The PDK used here is IHP SG13G2 with a modified .lib file: the timing, capacitance and power values were changed, while the .lef, .gds and wire RC files are unchanged. All results below are for the modified .lib, and differ from what the original PDK gives.

[src/rtl/if_fetch_buf_pkg.sv]
// Shared definitions for the instruction-fetch buffer: bus widths, stall
// encodings and the fetch FSM state type.
package if_fetch_buf_pkg;

  localparam int InstAddrBus = 32;
  localparam int InstBus     = 32;
  localparam int StallBus    = 6;

  // Bit of the stall vector that freezes the IF/ID register
  localparam int StallIfId   = 1;

  localparam logic Stop   = 1'b1;
  localparam logic NoStop = 1'b0;

  localparam logic [31:0] ZeroWord = 32'h0000_0000;

  typedef enum logic [2:0] {
    S_IDLE = 3'd0,
    S_REQ  = 3'd1,
    S_WAIT = 3'd2,
    S_HOLD = 3'd3,
    S_DROP = 3'd4
  } fetch_state_e;

endpackage

[src/rtl/if_fetch_buf_if_id_reg.sv]
// IF/ID pipeline register: flush clears, stall holds, a completed fetch
// loads, otherwise a bubble is inserted with the pc left unchanged.
module if_id_reg
  import if_fetch_buf_pkg::*;
#(
  parameter int ADDR_W = InstAddrBus,
  parameter int DATA_W = InstBus
) (
  input  logic              clk,
  input  logic              reset,
  input  logic              flush,
  input  logic              stall_id,
  input  logic              load,
  input  logic [ADDR_W-1:0] load_pc,
  input  logic [DATA_W-1:0] load_inst,
  input  logic              load_adel,
  output logic [ADDR_W-1:0] id_pc,
  output logic [DATA_W-1:0] id_inst,
  output logic              id_valid,
  output logic              id_adel
);

  logic [ADDR_W-1:0] pc_q,    pc_d;
  logic [DATA_W-1:0] inst_q,  inst_d;
  logic              valid_q, valid_d;
  logic              adel_q,  adel_d;

  always_comb begin
    pc_d    = pc_q;
    inst_d  = inst_q;
    valid_d = valid_q;
    adel_d  = adel_q;
    if (flush) begin
      pc_d    = '0;
      inst_d  = DATA_W'(ZeroWord);
      valid_d = 1'b0;
      adel_d  = 1'b0;
    end else if (stall_id == Stop) begin
      // hold
    end else if (load) begin
      pc_d    = load_pc;
      inst_d  = load_inst;
      valid_d = 1'b1;
      adel_d  = load_adel;
    end else begin
      inst_d  = DATA_W'(ZeroWord);
      valid_d = 1'b0;
      adel_d  = 1'b0;
    end
  end

  always_ff @(posedge clk or posedge reset) begin
    if (reset) begin
      pc_q    <= '0;
      inst_q  <= '0;
      valid_q <= 1'b0;
      adel_q  <= 1'b0;
    end else begin
      pc_q    <= pc_d;
      inst_q  <= inst_d;
      valid_q <= valid_d;
      adel_q  <= adel_d;
    end
  end

  assign id_pc    = pc_q;
  assign id_inst  = inst_q;
  assign id_valid = valid_q;
  assign id_adel  = adel_q;

endmodule

[src/rtl/if_fetch_buf.sv]
// Instruction-fetch buffer: one-outstanding-request fetch FSM on the SRAM-like
// instruction bus feeding the IF/ID register. Optional macro IF_ADEL_CHECK_EN.
module if_fetch_buf
  import if_fetch_buf_pkg::*;
#(
  parameter int ADDR_W  = InstAddrBus,
  parameter int DATA_W  = InstBus,
  parameter int STALL_W = StallBus
) (
  input  logic               clk,
  input  logic               reset,
  input  logic [ADDR_W-1:0]  pc,
  input  logic               rom_enable,
  input  logic [STALL_W-1:0] stall,
  input  logic               flush,
  output logic               inst_req,
  output logic [ADDR_W-1:0]  inst_addr,
  input  logic               inst_addr_ok,
  input  logic               inst_data_ok,
  input  logic [DATA_W-1:0]  inst_rdata,
  output logic               stallreq_if,
  output logic [ADDR_W-1:0]  id_pc,
  output logic [DATA_W-1:0]  id_inst,
  output logic               id_valid,
  output logic               id_adel
);

  fetch_state_e      state_q, state_d;
  logic [ADDR_W-1:0] req_pc_q, req_pc_d;
  logic [DATA_W-1:0] inst_buf_q, inst_buf_d;

  logic              done;
  logic [ADDR_W-1:0] done_pc;
  logic [DATA_W-1:0] done_inst;
  logic              done_adel;
  logic              misaligned;
  logic              stall_id;
  logic              unused_stall;

  assign stall_id     = stall[StallIfId];
  assign unused_stall = ^{stall[STALL_W-1:StallIfId+1], stall[0]};

`ifdef IF_ADEL_CHECK_EN
  assign misaligned = (pc[1:0] != 2'b00);
`else
  assign misaligned = 1'b0;
`endif

  always_comb begin
    state_d     = state_q;
    req_pc_d    = req_pc_q;
    inst_buf_d  = inst_buf_q;
    inst_req    = 1'b0;
    inst_addr   = req_pc_q;
    stallreq_if = NoStop;
    done        = 1'b0;
    done_pc     = req_pc_q;
    done_inst   = DATA_W'(ZeroWord);
    done_adel   = 1'b0;
    case (state_q)
      S_IDLE: begin
        inst_addr = pc;
        if (rom_enable && !flush) begin
          if (misaligned) begin
            // Address error completes without touching the bus
            done      = 1'b1;
            done_pc   = pc;
            done_adel = 1'b1;
          end else begin
            inst_req    = 1'b1;
            stallreq_if = Stop;
            req_pc_d    = pc;
            state_d     = inst_addr_ok ? S_WAIT : S_REQ;
          end
        end
      end
      S_REQ: begin
        inst_req    = 1'b1;
        stallreq_if = Stop;
        if (flush)             state_d = inst_addr_ok ? S_DROP : S_IDLE;
        else if (inst_addr_ok) state_d = S_WAIT;
      end
      S_WAIT: begin
        if (inst_data_ok) begin
          if (flush) begin
            state_d = S_IDLE;
          end else if (stall_id == NoStop) begin
            done      = 1'b1;
            done_inst = inst_rdata;
            state_d   = S_IDLE;
          end else begin
            inst_buf_d = inst_rdata;
            state_d    = S_HOLD;
          end
        end else begin
          stallreq_if = Stop;
          if (flush) state_d = S_DROP;
        end
      end
      S_HOLD: begin
        if (flush) begin
          state_d = S_IDLE;
        end else if (stall_id == NoStop) begin
          done      = 1'b1;
          done_inst = inst_buf_q;
          state_d   = S_IDLE;
        end
      end
      S_DROP: begin
        stallreq_if = Stop;
        if (inst_data_ok) state_d = S_IDLE;
      end
      default: state_d = S_IDLE;
    endcase
  end

  always_ff @(posedge clk or posedge reset) begin
    if (reset) begin
      state_q    <= S_IDLE;
      req_pc_q   <= '0;
      inst_buf_q <= '0;
    end else begin
      state_q    <= state_d;
      req_pc_q   <= req_pc_d;
      inst_buf_q <= inst_buf_d;
    end
  end

  if_id_reg #(
    .ADDR_W (ADDR_W),
    .DATA_W (DATA_W)
  ) u_if_id_reg (
    .clk       (clk),
    .reset     (reset),
    .flush     (flush),
    .stall_id  (stall_id),
    .load      (done),
    .load_pc   (done_pc),
    .load_inst (done_inst),
    .load_adel (done_adel),
    .id_pc     (id_pc),
    .id_inst   (id_inst),
    .id_valid  (id_valid),
    .id_adel   (id_adel)
  );

endmodule

[config.mk]
export PLATFORM = ihp-sg13g2
export DESIGN_NAME = if_fetch_buf
export DESIGN_NICKNAME = d
export VERILOG_FILES = /design/src/rtl/if_fetch_buf_pkg.sv /design/src/rtl/if_fetch_buf_if_id_reg.sv /design/src/rtl/if_fetch_buf.sv
export SDC_FILE = /design/constraint.sdc
export NUM_CORES = 1
export LEC_CHECK = 0
export BUFFER_PORTS_ARGS = -buffer_cell sg13g2_buf_2
export CAP_MARGIN = 25
export CORE_MARGIN = 24
export CORE_UTILIZATION = 53
export DETAILED_ROUTE_END_ITERATION = 6
export LIB_FILES = /design/modified/sg13g2_stdcell_typ_1p20V_25C.lib
export PLACE_DENSITY = 0.82
export SYNTH_ARGS = -nofsm -noshare
export SYNTH_HDL_FRONTEND = slang
export SYNTH_SLANG_ARGS = --single-unit
[constraint.sdc]
create_clock -name clk -period 3 [get_ports clk]
set_input_delay 0.3 -clock clk [delete_from_list [all_inputs] [get_ports clk]]
set_output_delay 0.3 -clock clk [all_outputs]
set_load 0.05 [all_outputs]
[ihp-sg13g2_excerpts/config.mk]
# Some lines of ihp-sg13g2/config.mk
# The design's config.mk overrides what is set with ?=.
export DONT_USE_CELLS += \
sg13g2_lgcp_1 \
sg13g2_sighold \
sg13g2_slgcp_1 \
sg13g2_dfrbp_2
export IO_PLACER_V ?= Metal2
export IO_PLACER_H ?= Metal3
export CORE_MARGIN ?= 17.5
export PLACE_DENSITY ?= 0.65
export MIN_ROUTING_LAYER    ?= Metal2
export MAX_ROUTING_LAYER    ?= Metal5
[ihp-sg13g2_excerpts/tech.lef]
# Some lines of ihp-sg13g2/lef/sg13g2_tech.lef
LAYER Metal1
  TYPE ROUTING ;
  DIRECTION HORIZONTAL ;
  PITCH 0.42 ;
  WIDTH 0.16 ;
END Metal1
LAYER Metal2
  TYPE ROUTING ;
  DIRECTION VERTICAL ;
  PITCH 0.48 ;
  WIDTH 0.20 ;
END Metal2
LAYER Metal3
  TYPE ROUTING ;
  DIRECTION HORIZONTAL ;
  PITCH 0.42 ;
  WIDTH 0.20 ;
END Metal3
LAYER Metal4
  TYPE ROUTING ;
  DIRECTION VERTICAL ;
  PITCH 0.48 ;
  WIDTH 0.20 ;
END Metal4
LAYER Metal5
  TYPE ROUTING ;
  DIRECTION HORIZONTAL ;
  PITCH 0.42 ;
  WIDTH 0.20 ;
END Metal5
# Some lines of ihp-sg13g2/lef/sg13g2_stdcell.lef
SITE CoreSite
  CLASS CORE ;
  SIZE 0.48 BY 3.78 ;
END CoreSite
[ihp-sg13g2_excerpts/setRC.tcl]
# Some lines of ihp-sg13g2/setRC.tcl
# Resistance in kohm and capacitance in pF, per um of wire. Final timing uses extracted values instead.
set_layer_rc -layer Metal2 -resistance 2.53519E-03 -capacitance 1.69121E-04
set_layer_rc -layer Metal3 -resistance 1.54329E-03 -capacitance 1.82832E-04
set_layer_rc -layer Metal4 -resistance 6.31424E-04 -capacitance 1.66454E-04
set_layer_rc -layer Metal5 -resistance 6.84051E-04 -capacitance 8.57431E-05
set_wire_rc -signal -resistance 2.07259E-03 -capacitance 1.73072E-04
set_wire_rc -clock -resistance 2.48603E-03 -capacitance 1.44812E-04
[ihp-sg13g2_excerpts/modified/cells.lib]
/* Modified .lib (not the original IHP SG13G2 values) */
/* Excerpt of the modified library that the flow read. Cells: for some kinds of gate, the type with
   the most total area after synthesis of the first run. Some cells of the worst setup path after
   synthesis of the first run are included. Some of that path's arcs have their delay table, with
   only the index points near the path's slews and loads. Where several tables fit an arc's edges,
   the slowest sets its delay; tables that set no delay on this path are left out. Further tables
   are examples, with their first few index points only. Everything else is left out. */
/* /design/modified/sg13g2_stdcell_typ_1p20V_25C.lib (modified) */
library (sg13g2_stdcell_typ_1p20V_25C) {
  delay_model : table_lookup;
  capacitive_load_unit (1,pf);
  leakage_power_unit : "1pW";
  time_unit : "1ns";
  voltage_unit : "1V";
  nom_voltage : 1.2;
  power_lut_template (POWER_7x7ds1) {
    variable_1 : input_transition_time;
    variable_2 : total_output_net_capacitance;
  }
  lu_table_template (TIMING_DELAY_7x7ds1) {
    variable_1 : input_net_transition;
    variable_2 : total_output_net_capacitance;
  }
  power_lut_template (passive_POWER_7x1ds1) {
    variable_1 : input_transition_time;
  }
  cell (sg13g2_a22oi_1) {
    area : 10.8486;
    cell_leakage_power : 77.7644;
    pin (Y) {
      direction : "output";
      function : "!((A1*A2)+(B1*B2))";
      max_capacitance : 0.3;
      timing () {
        related_pin : "A1";
        timing_sense : negative_unate;
        timing_type : combinational;
        cell_rise (TIMING_DELAY_7x7ds1) {
          index_1 ("0.0186, 0.0966, 0.174");
          index_2 ("0.001, 0.0234, 0.039");
          values ( \
            "0.0654311, 0.224515, 0.333647", \
            "0.0992539, 0.264816, 0.374398", \
            "0.119367, 0.298361, 0.408923" \
          );
        }
      }
    }
    pin (A1) {
      direction : "input";
      capacitance : 0.00313465;
    }
    pin (A2) {
      direction : "input";
      capacitance : 0.00312665;
    }
    pin (B1) {
      direction : "input";
      capacitance : 0.00306825;
    }
    pin (B2) {
      direction : "input";
      capacitance : 0.00304554;
    }
  }
  cell (sg13g2_and2_1) {
    area : 9.072;
    cell_leakage_power : 90.8226;
    pin (X) {
      direction : "output";
      function : "(A*B)";
      max_capacitance : 0.3;
      timing () {
        related_pin : "A";
        timing_sense : positive_unate;
        timing_type : combinational;
        cell_rise (TIMING_DELAY_7x7ds1) {
          index_1 ("0.0186, 0.0966");
          index_2 ("0.001, 0.0234, 0.039");
          values ( \
            "0.0835348, 0.170203, 0.225269", \
            "0.124094, 0.211989, 0.266959" \
          );
        }
      }
    }
    pin (A) {
      direction : "input";
      capacitance : 0.00236458;
    }
    pin (B) {
      direction : "input";
      capacitance : 0.00235859;
    }
  }
  cell (sg13g2_buf_4) {
    area : 14.5152;
    pin (X) {
      direction : "output";
      function : "A";
      max_capacitance : 1.2;
      timing () {
        related_pin : "A";
        timing_sense : positive_unate;
        timing_type : combinational;
        cell_rise (TIMING_DELAY_7x7ds1) {
          index_1 ("0.0966, 0.174");
          index_2 ("0.001, 0.0936");
          values ( \
            "0.209365, 0.352198", \
            "0.264248, 0.411681" \
          );
        }
      }
    }
    pin (A) {
      direction : "input";
      capacitance : 0.00307278;
    }
  }
  cell (sg13g2_buf_8) {
    area : 23.5872;
    cell_leakage_power : 408.687;
    pin (X) {
      direction : "output";
      function : "A";
      max_capacitance : 2.4;
      timing () {
        related_pin : "A";
        timing_sense : positive_unate;
        timing_type : combinational;
        cell_rise (TIMING_DELAY_7x7ds1) {
          index_1 ("0.0966, 0.174");
          index_2 ("0.001, 0.1872");
          values ( \
            "0.174242, 0.311913", \
            "0.219993, 0.361316" \
          );
        }
        cell_fall (TIMING_DELAY_7x7ds1) {
          index_1 ("0.0186, 0.0966");
          index_2 ("0.001, 0.1872, 0.312");
          values ( \
            "0.117256, 0.239166, 0.305602", \
            "0.186368, 0.310529, 0.377076" \
          );
        }
      }
    }
    pin (A) {
      direction : "input";
      capacitance : 0.0071096;
    }
  }
  cell (sg13g2_dfrbpq_1) {
    area : 48.9888;
    cell_leakage_power : 347.151;
    pin (Q) {
      direction : "output";
      function : "IQ";
      max_capacitance : 0.3;
      timing () {
        related_pin : "CLK";
        timing_sense : non_unate;
        timing_type : rising_edge;
        cell_fall (TIMING_DELAY_7x7ds1) {
          index_1 ("0.0186, 0.0966");
          index_2 ("0.001, 0.0234");
          values ( \
            "0.279256, 0.378504", \
            "0.347328, 0.446804" \
          );
        }
      }
    }
    pin (CLK) {
      direction : "input";
      capacitance : 0.00199417;
      internal_power () {
        rise_power (passive_POWER_7x1ds1) {
          index_1 ("0.0186, 0.0966");
          values ( \
            "0.00950025, 0.00916803" \
          );
        }
      }
    }
    pin (D) {
      direction : "input";
      capacitance : 0.00102213;
    }
    pin (RESET_B) {
      direction : "input";
      capacitance : 0.0036624;
    }
    ff (IQ,IQN) {
      clear : "RESET_B'";
      clocked_on : "CLK";
      next_state : "D";
    }
  }
  cell (sg13g2_inv_1) {
    area : 5.4432;
    cell_leakage_power : 34.6518;
    pin (Y) {
      direction : "output";
      function : "!(A)";
      max_capacitance : 0.3;
      timing () {
        related_pin : "A";
        timing_sense : negative_unate;
        timing_type : combinational;
        cell_rise (TIMING_DELAY_7x7ds1) {
          index_1 ("0.0186, 0.0966, 0.174");
          index_2 ("0.001, 0.0234, 0.039");
          values ( \
            "0.0201534, 0.083199, 0.125574", \
            "0.0390367, 0.124831, 0.168895", \
            "0.0484701, 0.157809, 0.207012" \
          );
        }
      }
    }
    pin (A) {
      direction : "input";
      capacitance : 0.00286745;
    }
  }
  cell (sg13g2_mux2_1) {
    area : 18.144;
    cell_leakage_power : 174.901;
    pin (X) {
      direction : "output";
      function : "(!S*A0)+(S*A1)";
      max_capacitance : 0.3;
      timing () {
        related_pin : "S";
        timing_sense : negative_unate;
        timing_type : combinational;
        when : "(A0 * !A1)";
        cell_fall (TIMING_DELAY_7x7ds1) {
          index_1 ("0.0186, 0.0966");
          index_2 ("0.039, 0.0648, 0.108");
          values ( \
            "0.284157, 0.352877, 0.466639", \
            "0.32361, 0.392341, 0.506123" \
          );
        }
      }
      internal_power () {
        related_pin : "S";
        rise_power (POWER_7x7ds1) {
          index_1 ("0.0186, 0.0966");
          index_2 ("0.001, 0.0234");
          values ( \
            "0.00707988, 0.00737675", \
            "0.00700864, 0.00729045" \
          );
        }
      }
    }
    pin (A0) {
      direction : "input";
      capacitance : 0.00194638;
    }
    pin (A1) {
      direction : "input";
      capacitance : 0.00201923;
    }
    pin (S) {
      direction : "input";
      capacitance : 0.00353522;
    }
  }
  cell (sg13g2_nand2_1) {
    area : 7.2576;
    cell_leakage_power : 43.0602;
    pin (Y) {
      direction : "output";
      function : "!(A*B)";
      max_capacitance : 0.3;
      timing () {
        related_pin : "A";
        timing_sense : negative_unate;
        timing_type : combinational;
        cell_rise (TIMING_DELAY_7x7ds1) {
          index_1 ("0.0186, 0.0966");
          index_2 ("0.001, 0.0234, 0.039");
          values ( \
            "0.0265801, 0.101627, 0.152212", \
            "0.0511356, 0.15153, 0.20392" \
          );
        }
      }
      internal_power () {
        related_pin : "B";
        rise_power (POWER_7x7ds1) {
          index_1 ("0.0186, 0.0966");
          index_2 ("0.001, 0.0234, 0.039");
          values ( \
            "0.00132352, 0.00142363, 0.00140688", \
            "0.00122002, 0.00133127, 0.00133479" \
          );
        }
      }
    }
    pin (A) {
      direction : "input";
      capacitance : 0.00282821;
    }
    pin (B) {
      direction : "input";
      capacitance : 0.00291856;
    }
  }
  cell (sg13g2_nor2b_1) {
    area : 9.072;
    cell_leakage_power : 70.3393;
    pin (Y) {
      direction : "output";
      function : "!(A+!B_N)";
      max_capacitance : 0.3;
    }
    pin (A) {
      direction : "input";
      capacitance : 0.00242649;
    }
    pin (B_N) {
      direction : "input";
      capacitance : 0.00188072;
    }
  }
  cell (sg13g2_nor3_1) {
    area : 9.072;
    pin (Y) {
      direction : "output";
      function : "!(A+B+C)";
      max_capacitance : 0.3;
      timing () {
        related_pin : "A";
        timing_sense : negative_unate;
        timing_type : combinational;
        cell_rise (TIMING_DELAY_7x7ds1) {
          index_1 ("0.0186, 0.0966, 0.174");
          index_2 ("0.001, 0.0234, 0.039");
          values ( \
            "0.122059, 0.438207, 0.655306", \
            "0.162721, 0.481745, 0.699524", \
            "0.187415, 0.516246, 0.734365" \
          );
        }
      }
    }
    pin (A) {
      direction : "input";
      capacitance : 0.00249911;
    }
    pin (B) {
      direction : "input";
      capacitance : 0.00250848;
    }
    pin (C) {
      direction : "input";
      capacitance : 0.00240597;
    }
  }
  cell (sg13g2_o21ai_1) {
    area : 9.072;
    cell_leakage_power : 144.37;
    pin (Y) {
      direction : "output";
      function : "!((A1+A2)*B1)";
      max_capacitance : 0.3;
      timing () {
        related_pin : "A1";
        timing_sense : negative_unate;
        timing_type : combinational;
        cell_rise (TIMING_DELAY_7x7ds1) {
          index_1 ("0.0186, 0.0966");
          index_2 ("0.001, 0.0234");
          values ( \
            "0.110957, 0.371221", \
            "0.158278, 0.425013" \
          );
        }
      }
    }
    pin (A1) {
      direction : "input";
      capacitance : 0.00242752;
    }
    pin (A2) {
      direction : "input";
      capacitance : 0.00240523;
    }
    pin (B1) {
      direction : "input";
      capacitance : 0.00231093;
    }
  }
  cell (sg13g2_or2_1) {
    area : 9.072;
    cell_leakage_power : 103.406;
    pin (X) {
      direction : "output";
      function : "(A+B)";
      max_capacitance : 0.3;
      timing () {
        related_pin : "A";
        timing_sense : positive_unate;
        timing_type : combinational;
        cell_rise (TIMING_DELAY_7x7ds1) {
          index_1 ("0.0186, 0.0966");
          index_2 ("0.001, 0.0234, 0.039");
          values ( \
            "0.06764, 0.146809, 0.198929", \
            "0.112236, 0.192034, 0.244217" \
          );
        }
      }
    }
    pin (A) {
      direction : "input";
      capacitance : 0.0021725;
    }
    pin (B) {
      direction : "input";
      capacitance : 0.00202147;
    }
  }
  cell (sg13g2_tielo) {
    area : 7.2576;
    cell_leakage_power : 32.3949;
    pin (L_LO) {
      direction : "output";
      function : "0";
    }
  }
}
# results with the modified .lib
# Use of the excerpt's cells after synthesis of the first run
# synth_cell_usage
lib_cell,count,area_um2
dfrbpq_1,132,6466.5
mux2_1,99,1796.3
nand2_1,96,696.7
o21ai_1,68,616.9
buf_8,21,495.3
a22oi_1,34,368.9
buf_4,7,101.6
nor2b_1,3,27.2
and2_1,2,18.1
or2_1,2,18.1
inv_1,3,16.3
nor3_1,1,9.1
tielo,1,7.3
other types (17),36,468.1
all cells,505,11106.5

# Slew, load and delay along the worst setup path after synthesis of the first run
# Ideal clock, no wire load.
# synth_path_start
path_type,reg2out
launch_clk_at_ns,0.0000
# synth_arcs
lib_cell,pins,edges,in_slew_ns,load_cap_pF,cell_delay_ns,out_arrival_ns
dfrbpq_1,CLK->Q,rise->fall,0.0000,0.0070,0.2896,0.2896
buf_8,A->X,fall->fall,0.0573,0.0171,0.1622,0.4518
buf_8,A->X,fall->fall,0.0435,0.0251,0.1551,0.6069
nor3_1,A->Y,fall->rise,0.0479,0.0032,0.1686,0.7755
buf_4,A->X,rise->rise,0.1392,0.0317,0.2878,1.0633
buf_8,A->X,rise->rise,0.0982,0.0357,0.2008,1.2641
mux2_1,S->X,rise->fall,0.0642,0.0500,0.3365,1.6006
# synth_capture
arrival_time_ns,1.6006
required_time_ns,2.7000
slack_ns,1.0994

# results with the modified .lib
==> metrics.md, run 1 <==
| Metric | Value |
|---|---|
| Nets@finish | `903` |
| Arr. time, crit path | `2.55 ns` |
| Core region area | `20200 µm²` |
| DR WL/cell | `32.1 µm` |
| Synth Warn # | `1` |
| Share of post-route cells with drive strength above 1 | `27.9%` |
| Max FO, Critical Path | `8` |
| Cell Area, Placed | `12400 µm²` |
| Bufs on Longest Clock Path | `3` |
| Max-cap viol count | `0` |
| Pwr/cell area | `404 nW/µm²` |
| N_diodes | `0` |
| Final hold viol count | `0` |
| Syn Area/Cell | `22.0 µm²` |
| R2r worst-path depth | `6` |
| Post-route setup TNS | `0 ns` |
| Starting Density | `55.0%` |
| Root Buffer | `buf_8` |
| Period utilisation layout | `95.1%` |
| Cells after Synth | `505` |
| I/O Buffers | `169` |
| Synth unique cells | `30` |
| Largest net degree at the start of global routing | `17` |
| Hold depth | `3` |
| Number of global-route vias before repair | `5274` |
| Die W | `193 µm` |
| Peak VDD IR | `6.59 mV` |
| Die area | `37200 µm²` |
| # fillers | `738` |
| Tap cell count | `0` |
| Slew @ Worst Pin | `0.616 ns` |
| CTS sink cnt | `132` |
| Boundary pin count | `176` |
| Maximum clock frequency | `0.351 GHz` |
| Post-DR vias/cell | `6.28` |
| DR pass1 iterations | `4` |
| Final antenna-violating net count | `0` |
| Setup CP Type | `register to output port` |
| Drt drc | `0` |
| Crit. End Element | `output port` |
| Leak | `292 nW` |
| CTS buffer count | `49` |
| Setup violations, final | `0` |
| Total gr overflow | `0` |
| Rows | `37` |
| Max-fanout violation count | `1` |
| Gr usage total | `9.52%` |
| Power Total | `0.00608 W` |
| Synthesized Nets | `581` |
| Htree depth | `5` |
| Routability cong. | `0.557` |
| Insertion delay to the later sink of the worst-skew pair | `0.71 ns` |
| Unrepaired setup endpoints after global routing | `yes` |
| Crit path launch type | `register` |
| Slew headroom | `75.4%` |
| Die H | `193 µm` |
| Slew Viols, Final | `0` |
| Post-Route WL | `26600 µm` |
| First-pass GRT wire length | `39200 µm` |
| DRT iter0 DRCs | `367` |
| Final hold slack | `0.0524 ns` |
| Post-route cell area | `15000 µm²` |
| Setup Skew | `0.0140 ns` |
| Failing checks | `fanout limit` |
| Clock slew at reported path FFs | `0.04 ns` |
| Status | `complete, but fails checks` |
| Sequential cell area fraction in the yosys report | `58.2%` |
| Main flop type after synthesis | `dfrbpq_1` |
| Mapped cell area | `11100 µm²` |
| Tmin final | `2.85 ns` |
| DP HPWL | `18800 µm` |
| Antenna violations before repair | `0` |
| Synth Register Bits | `132` |
| Layout area overhead | `35.4%` |
| Via count | `5202` |
| Worst Path Required | `2.70 ns` |
| Worst hold path class | `primary input to register` |
| CTS tree | `built` |
==> cells in the final DEF, fill, tap and decap left out, drive strengths merged <==
| master | count |
|---|---|
| tielo | 1 |
| inv | 3 |
| nor4 | 1 |
| nor2 | 4 |
| nand3 | 2 |
| a22oi | 34 |
| a221oi | 1 |
| and2 | 2 |
| nand3b | 1 |
| nor3 | 1 |
| or4 | 1 |
| dfrbpq | 132 |
| and4 | 1 |
| mux2 | 99 |
| and3 | 1 |
| nor2b | 4 |
| o21ai | 68 |
| nand2b | 3 |
| buf | 303 |
| dlygate4sd3 | 65 |
| a21o | 2 |
| a21oi | 1 |
| nand4 | 1 |
| nand2 | 96 |
| or2 | 2 |
==> cells by family after synthesis <==
family                 after synthesis  synth area share, %
buffers and inverters               47                 7.69
DFF                                132                 58.2
other                                1               0.0653
and+or+nand+nor                    120                 8.53
AOI/OAI and AO/OA                  106                 9.32
muxes                               99                 16.2
==> layer usage <==
metal   GRT usage [%]  routed length [µm]  part of all wire [%]
Metal2           25.7               14800                    56
Metal3           13.3               10600                    40
Metal4          0.507                1190                   4.5
Metal5              0                  39                  0.15
==> worst paths after layout <==
check	slack [ns]	startpoint	endpoint
max	0.15	state_q[1]	inst_addr[2]
min	0.05	inst_addr_ok	state_q[0]
max reg2reg	0.32	state_q[2]	u_if_id_reg.id_pc[15]
min reg2reg	0.51	u_if_id_reg.id_inst[6]	u_if_id_reg.id_inst[6]
max in group asynchronous	1.75	reset	req_pc_q[18]
min in group asynchronous	0.13	reset	inst_buf_q[2]
==> cell type report <==
| class | count | area, µm² | area share (%) |
|---|---|---|---|
| flip-flops and latches | 132 | 6470 | 43.0 |
| multi-input cells | 325 | 3790 | 25.2 |
| repair buffers | 315 | 3220 | 21.4 |
| clock buffers | 53 | 1540 | 10.2 |
| inverters | 3 | 16.3 | 0.109 |
| tie cells | 1 | 7.26 | 0.0483 |
==> power by group <==
part	internal, W	switching, W
clock	0.00103	0.000539
combinational	0.000611	0.00108
sequential	0.00262	0.000197
==> stage by stage <==
| stage | setup WS, ns | utilization [%] | cells |
|---|---|---|---|
| final | 0.148 | 74.4 | 829 |
| after CTS | 0.0180 | 74.1 | 825 |
| after detailed placement | 0.391 | 61.2 | 708 |
| after global routing | -0.0210 | 74.4 | 829 |
| after global placement | 0.481 | 61.2 | 708 |
| after floorplan | 0.485 | - | 505 |
==> worst max-delay path, cell delays in order (launching register included) <==
cell and delay (ns):
dfrbpq_1 0.42, nor3_2 0.37, buf_1 0.49, mux2_1 0.29, buf_2 0.28
==> cell usage after synthesis (2+ instances only) <==
master | instances | area share, %
buf_8 | 21 | 4.5
mux2_1 | 99 | 16
buf_16 | 3 | 1.2
inv_1 | 3 | 0.15
o21ai_1 | 68 | 5.6
buf_1 | 7 | 0.46
nor2_1 | 3 | 0.20
buf_4 | 7 | 0.91
or2_1 | 2 | 0.16
a21o_1 | 2 | 0.23
buf_2 | 6 | 0.49
a22oi_1 | 34 | 3.3
nand2_1 | 96 | 6.3
nor2b_1 | 3 | 0.25
and2_1 | 2 | 0.16
nand3_1 | 2 | 0.16
nand2b_1 | 3 | 0.25
dfrbpq_1 | 132 | 58
==> repair_timing <==
action,4_1_cts,5_1_grt
hold endpoints to repair,93,1
resized for setup,3,4
hold buffers,64,1
setup buffers,0,3
endpoints found under the setup margin,13,14
pin swaps,0,2
==> sequential cells by signal (all words and copies together) (netlist names) <==
signal	cells
req_pc_q	32
u_if_id_reg.id_inst	32
u_if_id_reg.id_valid	1
state_q	3
inst_buf_q	32
u_if_id_reg.id_pc	32
Power figures use the tool's default switching activity.
==> inputs of run 2 (changes only) <==
- CORE_UTILIZATION: 53 -> 55
- SYNTH_HIERARCHICAL: default -> 1
# results with the modified .lib
==> run 2 against run 1 <==
Effect of this change: the run still ends with fanout limit unresolved; largest cell class unchanged; critical path depth rose by 2; final cell count up 11%; critical endpoint is now inst_addr[11]; highest routed layer is now Metal4; critical path type unchanged; flip-flop and latch count is 1 higher; worst hold slack gained 0.0030 ns.
==> metrics.md, run 2 <==
| Metric | Value |
|---|---|
| Most common cell after layout, fill and taps aside | `buf_2` |
| Leak | `314 nW (+7.6%)` |
| Setup violations, final | `0 (unchanged)` |
| Die H | `199 µm (+3.1%)` |
| Sequential cell area fraction in the yosys report | `52.1% (-6.1 points)` |
| CTS buffer count | `49 (unchanged)` |
| Post-DR vias/cell | `5.95 (-5.2%)` |
| Cell Area, Placed | `13600 µm² (+10%)` |
| Htree depth | `5 (unchanged)` |
| Post-route setup TNS | `0 ns (unchanged)` |
| Insertion delay to the later sink of the worst-skew pair | `0.71 ns (about the same)` |
| Critical Path Source | `state_q[1]` |
| Slew Viols, Final | `0 (unchanged)` |
| Root Buffer | `buf_8` |
| Metal3 WL | `11900 µm (+12%)` |
| R2r endpoint | `u_if_id_reg/id_pc[31]` |
| Slew @ Worst Pin | `0.368 ns (-0.249 ns)` |
| Area leader, netlist | `dfrbpq_1` |
| Post-route cell area | `16300 µm² (+8.6%)` |
| Synth unique cells | `31 (+3.3%)` |
| Total gr overflow | `0 (unchanged)` |
| CTS sink cnt | `133 (+0.76%)` |
| First-pass GRT wire length | `42200 µm (+7.5%)` |
| Tap cell count | `0 (unchanged)` |
| Max-fanout violation count | `1 (unchanged)` |
| DP Worst Slack | `0.393 ns (+0.00216 ns)` |
| Slew headroom | `85.3% (+9.9 points)` |
| Antenna violations before repair | `0 (unchanged)` |
| DP HPWL | `19900 µm (+5.8%)` |
| R2r worst-path depth | `7 (+1)` |
| I/O Buffers | `170 (+0.59%)` |
| Max-cap viol count | `0 (unchanged)` |
| Max FO, Critical Path | `8 (unchanged)` |
| Wl on Metal2 | `15500 µm (+4.5%)` |
| Post-Route WL | `27900 µm (+4.8%)` |
| Die W | `199 µm (+3.1%)` |
| Share of post-route cells with drive strength above 1 | `26.1% (-1.8 points)` |
| Metal4 Wirelength | `575 µm (-52%)` |
| Synth top area share | `52.1% (-6.1 points)` |
| Die area | `39500 µm² (+6.3%)` |
| Final antenna-violating net count | `0 (unchanged)` |
| Area contributors post-synth | `dfrbpq_1 52%, mux2_1 18%, nor2b_1 4.7%, buf_16 4.0%, nand3b_1 3.5%` |
| DRT iter0 DRCs | `326 (-11%)` |
| Status | `complete, but fails checks` |
| CP endpoint | `inst_addr[11]` |
| Placed cell count | `803 (+13%)` |
| Synth Register Bits | `133 (+0.76%)` |
| Boundary pin count | `176 (unchanged)` |
| Starting Density | `56.3% (+1.3 points)` |
| CTS tree | `built` |
| Finished Layout Cells | `924 (+11%)` |
| Synth top cells by count | `133 x dfrbpq_1, 126 x mux2_1, 65 x nor2b_1, 38 x a21oi_1` |
| Rows | `39 (+5.4%)` |
| Core region area | `22200 µm² (+10%)` |
| Tmin final | `2.85 ns (-0.00199 ns)` |
| N_diodes | `0 (unchanged)` |
| Syn Area/Cell | `21.1 µm² (-4.0%)` |
| Clock slew at reported path FFs | `0.04 ns (about the same)` |
| Pwr/cell area | `374 nW/µm² (-7.6%)` |
| R2R Path Start | `state_q[1]` |
| Main flop type after synthesis | `dfrbpq_1` |
| Maximum clock frequency | `0.351 GHz (about the same)` |
| Routability cong. | `0.588 (+5.6%)` |
| Synthesized Nets | `668 (+15%)` |
| Setup CP Type | `register to output port` |
| Number of global-route vias before repair | `5791 (+9.8%)` |
| DR pass1 iterations | `4 (unchanged)` |
| Cells after Synth | `592 (+17%)` |
| Gr usage total | `9.39% (-0.12 points)` |
| Bufs on Longest Clock Path | `3 (unchanged)` |
| Peak VDD IR | `4.79 mV (-27%)` |
| Final hold viol count | `0 (unchanged)` |
| Top-count cell post-synth | `dfrbpq_1` |
| Layout area overhead | `30.7%` |
| Synth Warn # | `4 (+3)` |
| Largest net degree at the start of global routing | `17 (unchanged)` |
| Failing checks | `fanout limit` |
| # fillers | `849 (+15%)` |
| Setup Skew | `0.00681 ns (-0.00719 ns)` |
| Nets@finish | `997 (+10%)` |
| Mapped cell area | `12500 µm² (+13%)` |
| R2R setup slack | `0.44 ns (+0.12 ns)` |
| DR WL/cell | `30.2 µm (-6.0%)` |
| Drt drc | `0 (unchanged)` |
| Power Total | `0.00611 W (+0.39%)` |
| Final worst setup slack | `0.150 ns (+0.00199 ns)` |
| Period utilisation layout | `95.0% (about the same)` |
| Crit path launch type | `register` |
| Worst Path Required | `2.70 ns (about the same)` |
| Unrepaired setup endpoints after global routing | `no` |
| Via count | `5499 (+5.7%)` |
| Worst hold path class | `primary input to register` |
| Top layer in use | `Metal4` |
| Arr. time, crit path | `2.55 ns (about the same)` |
| Crit. End Element | `output port` |
| Commonest cells after routing, fill and taps aside | `172 x buf_2, 133 x dfrbpq_1, 126 x mux2_1` |
==> run 2: timing repair <==
item,CTS,global route
pin swaps,1,1
setup endpoints to repair,33,34
resized for setup,7,13
gates cloned,0,0
endpoints found under the hold margin,70,0
hold buffers,65,0
setup buffers,1,1
==> run 2: area by class of cell <==
class                   count  area [µm²]  area share (%)
repair buffers            328        3370            20.6
tie cells                   1        7.26          0.0444
multi-input cells         371        4690            28.7
clock buffers              54        1550            9.48
inverters                  37         201            1.23
flip-flops and latches    133        6520            39.9
==> run 2: per-layer routing <==
layer | up-vias | track usage [%]
Metal1 | 2804 | -
Metal2 | 2589 | 24.2
Metal3 | 106 | 14.3
Metal4 | 0 | 0.192
Metal5 | - | 0
==> run 2: power by group <==
part	internal, W	total, W	switching (W)
logic	0.000701	0.00175	0.00105
registers	0.00259	0.00277	0.000174
clock network	0.00104	0.00159	0.000553
total	0.00433	0.00611	0.00177
==> run 2: worst max-delay path, stage by stage, from the launching register on <==
cell      delay (ns)
dfrbpq_1        0.38
buf_4           0.24
nor3_2          0.21
buf_8           0.27
buf_4           0.26
mux2_1          0.22
buf_2           0.27
==> run 2: how the worst min path moves through the flow <==
stage	from	end	depth (start not counted)
3_3_place_gp	u_if_id_reg/id_inst[30]	u_if_id_reg/id_inst[30]	2
5_1_grt	inst_addr_ok	state_q[2]	4
6_report	inst_addr_ok	state_q[2]	4
3_5_place_dp	u_if_id_reg/id_inst[23]	u_if_id_reg/id_inst[23]	2
4_1_cts	inst_addr_ok	state_q[2]	4
2_1_floorplan	inst_rdata[0]	inst_buf_q[0]	1
==> run 2: stage by stage <==
stage	hold WS (ns)	util, %
6_report	0.0554	73.5
5_1_grt	0.0360	73.5
3_5_place_dp	0.483	61.3
4_1_cts	0.0211	73.2
3_3_place_gp	0.475	61.3
2_1_floorplan	0.480	-
==> run 2: cells by family (layout without fill, tap and decap cells) <==
kind of cell	after synthesis	in the layout	share of synthesized area, %
compound gates	79	79	6.27
xor+xnor	1	1	0.116
buf+inv	87	419	10.3
flops	133	133	52.1
mux	128	128	18.6
other cells	1	1	0.0581
simple gates	163	163	12.5
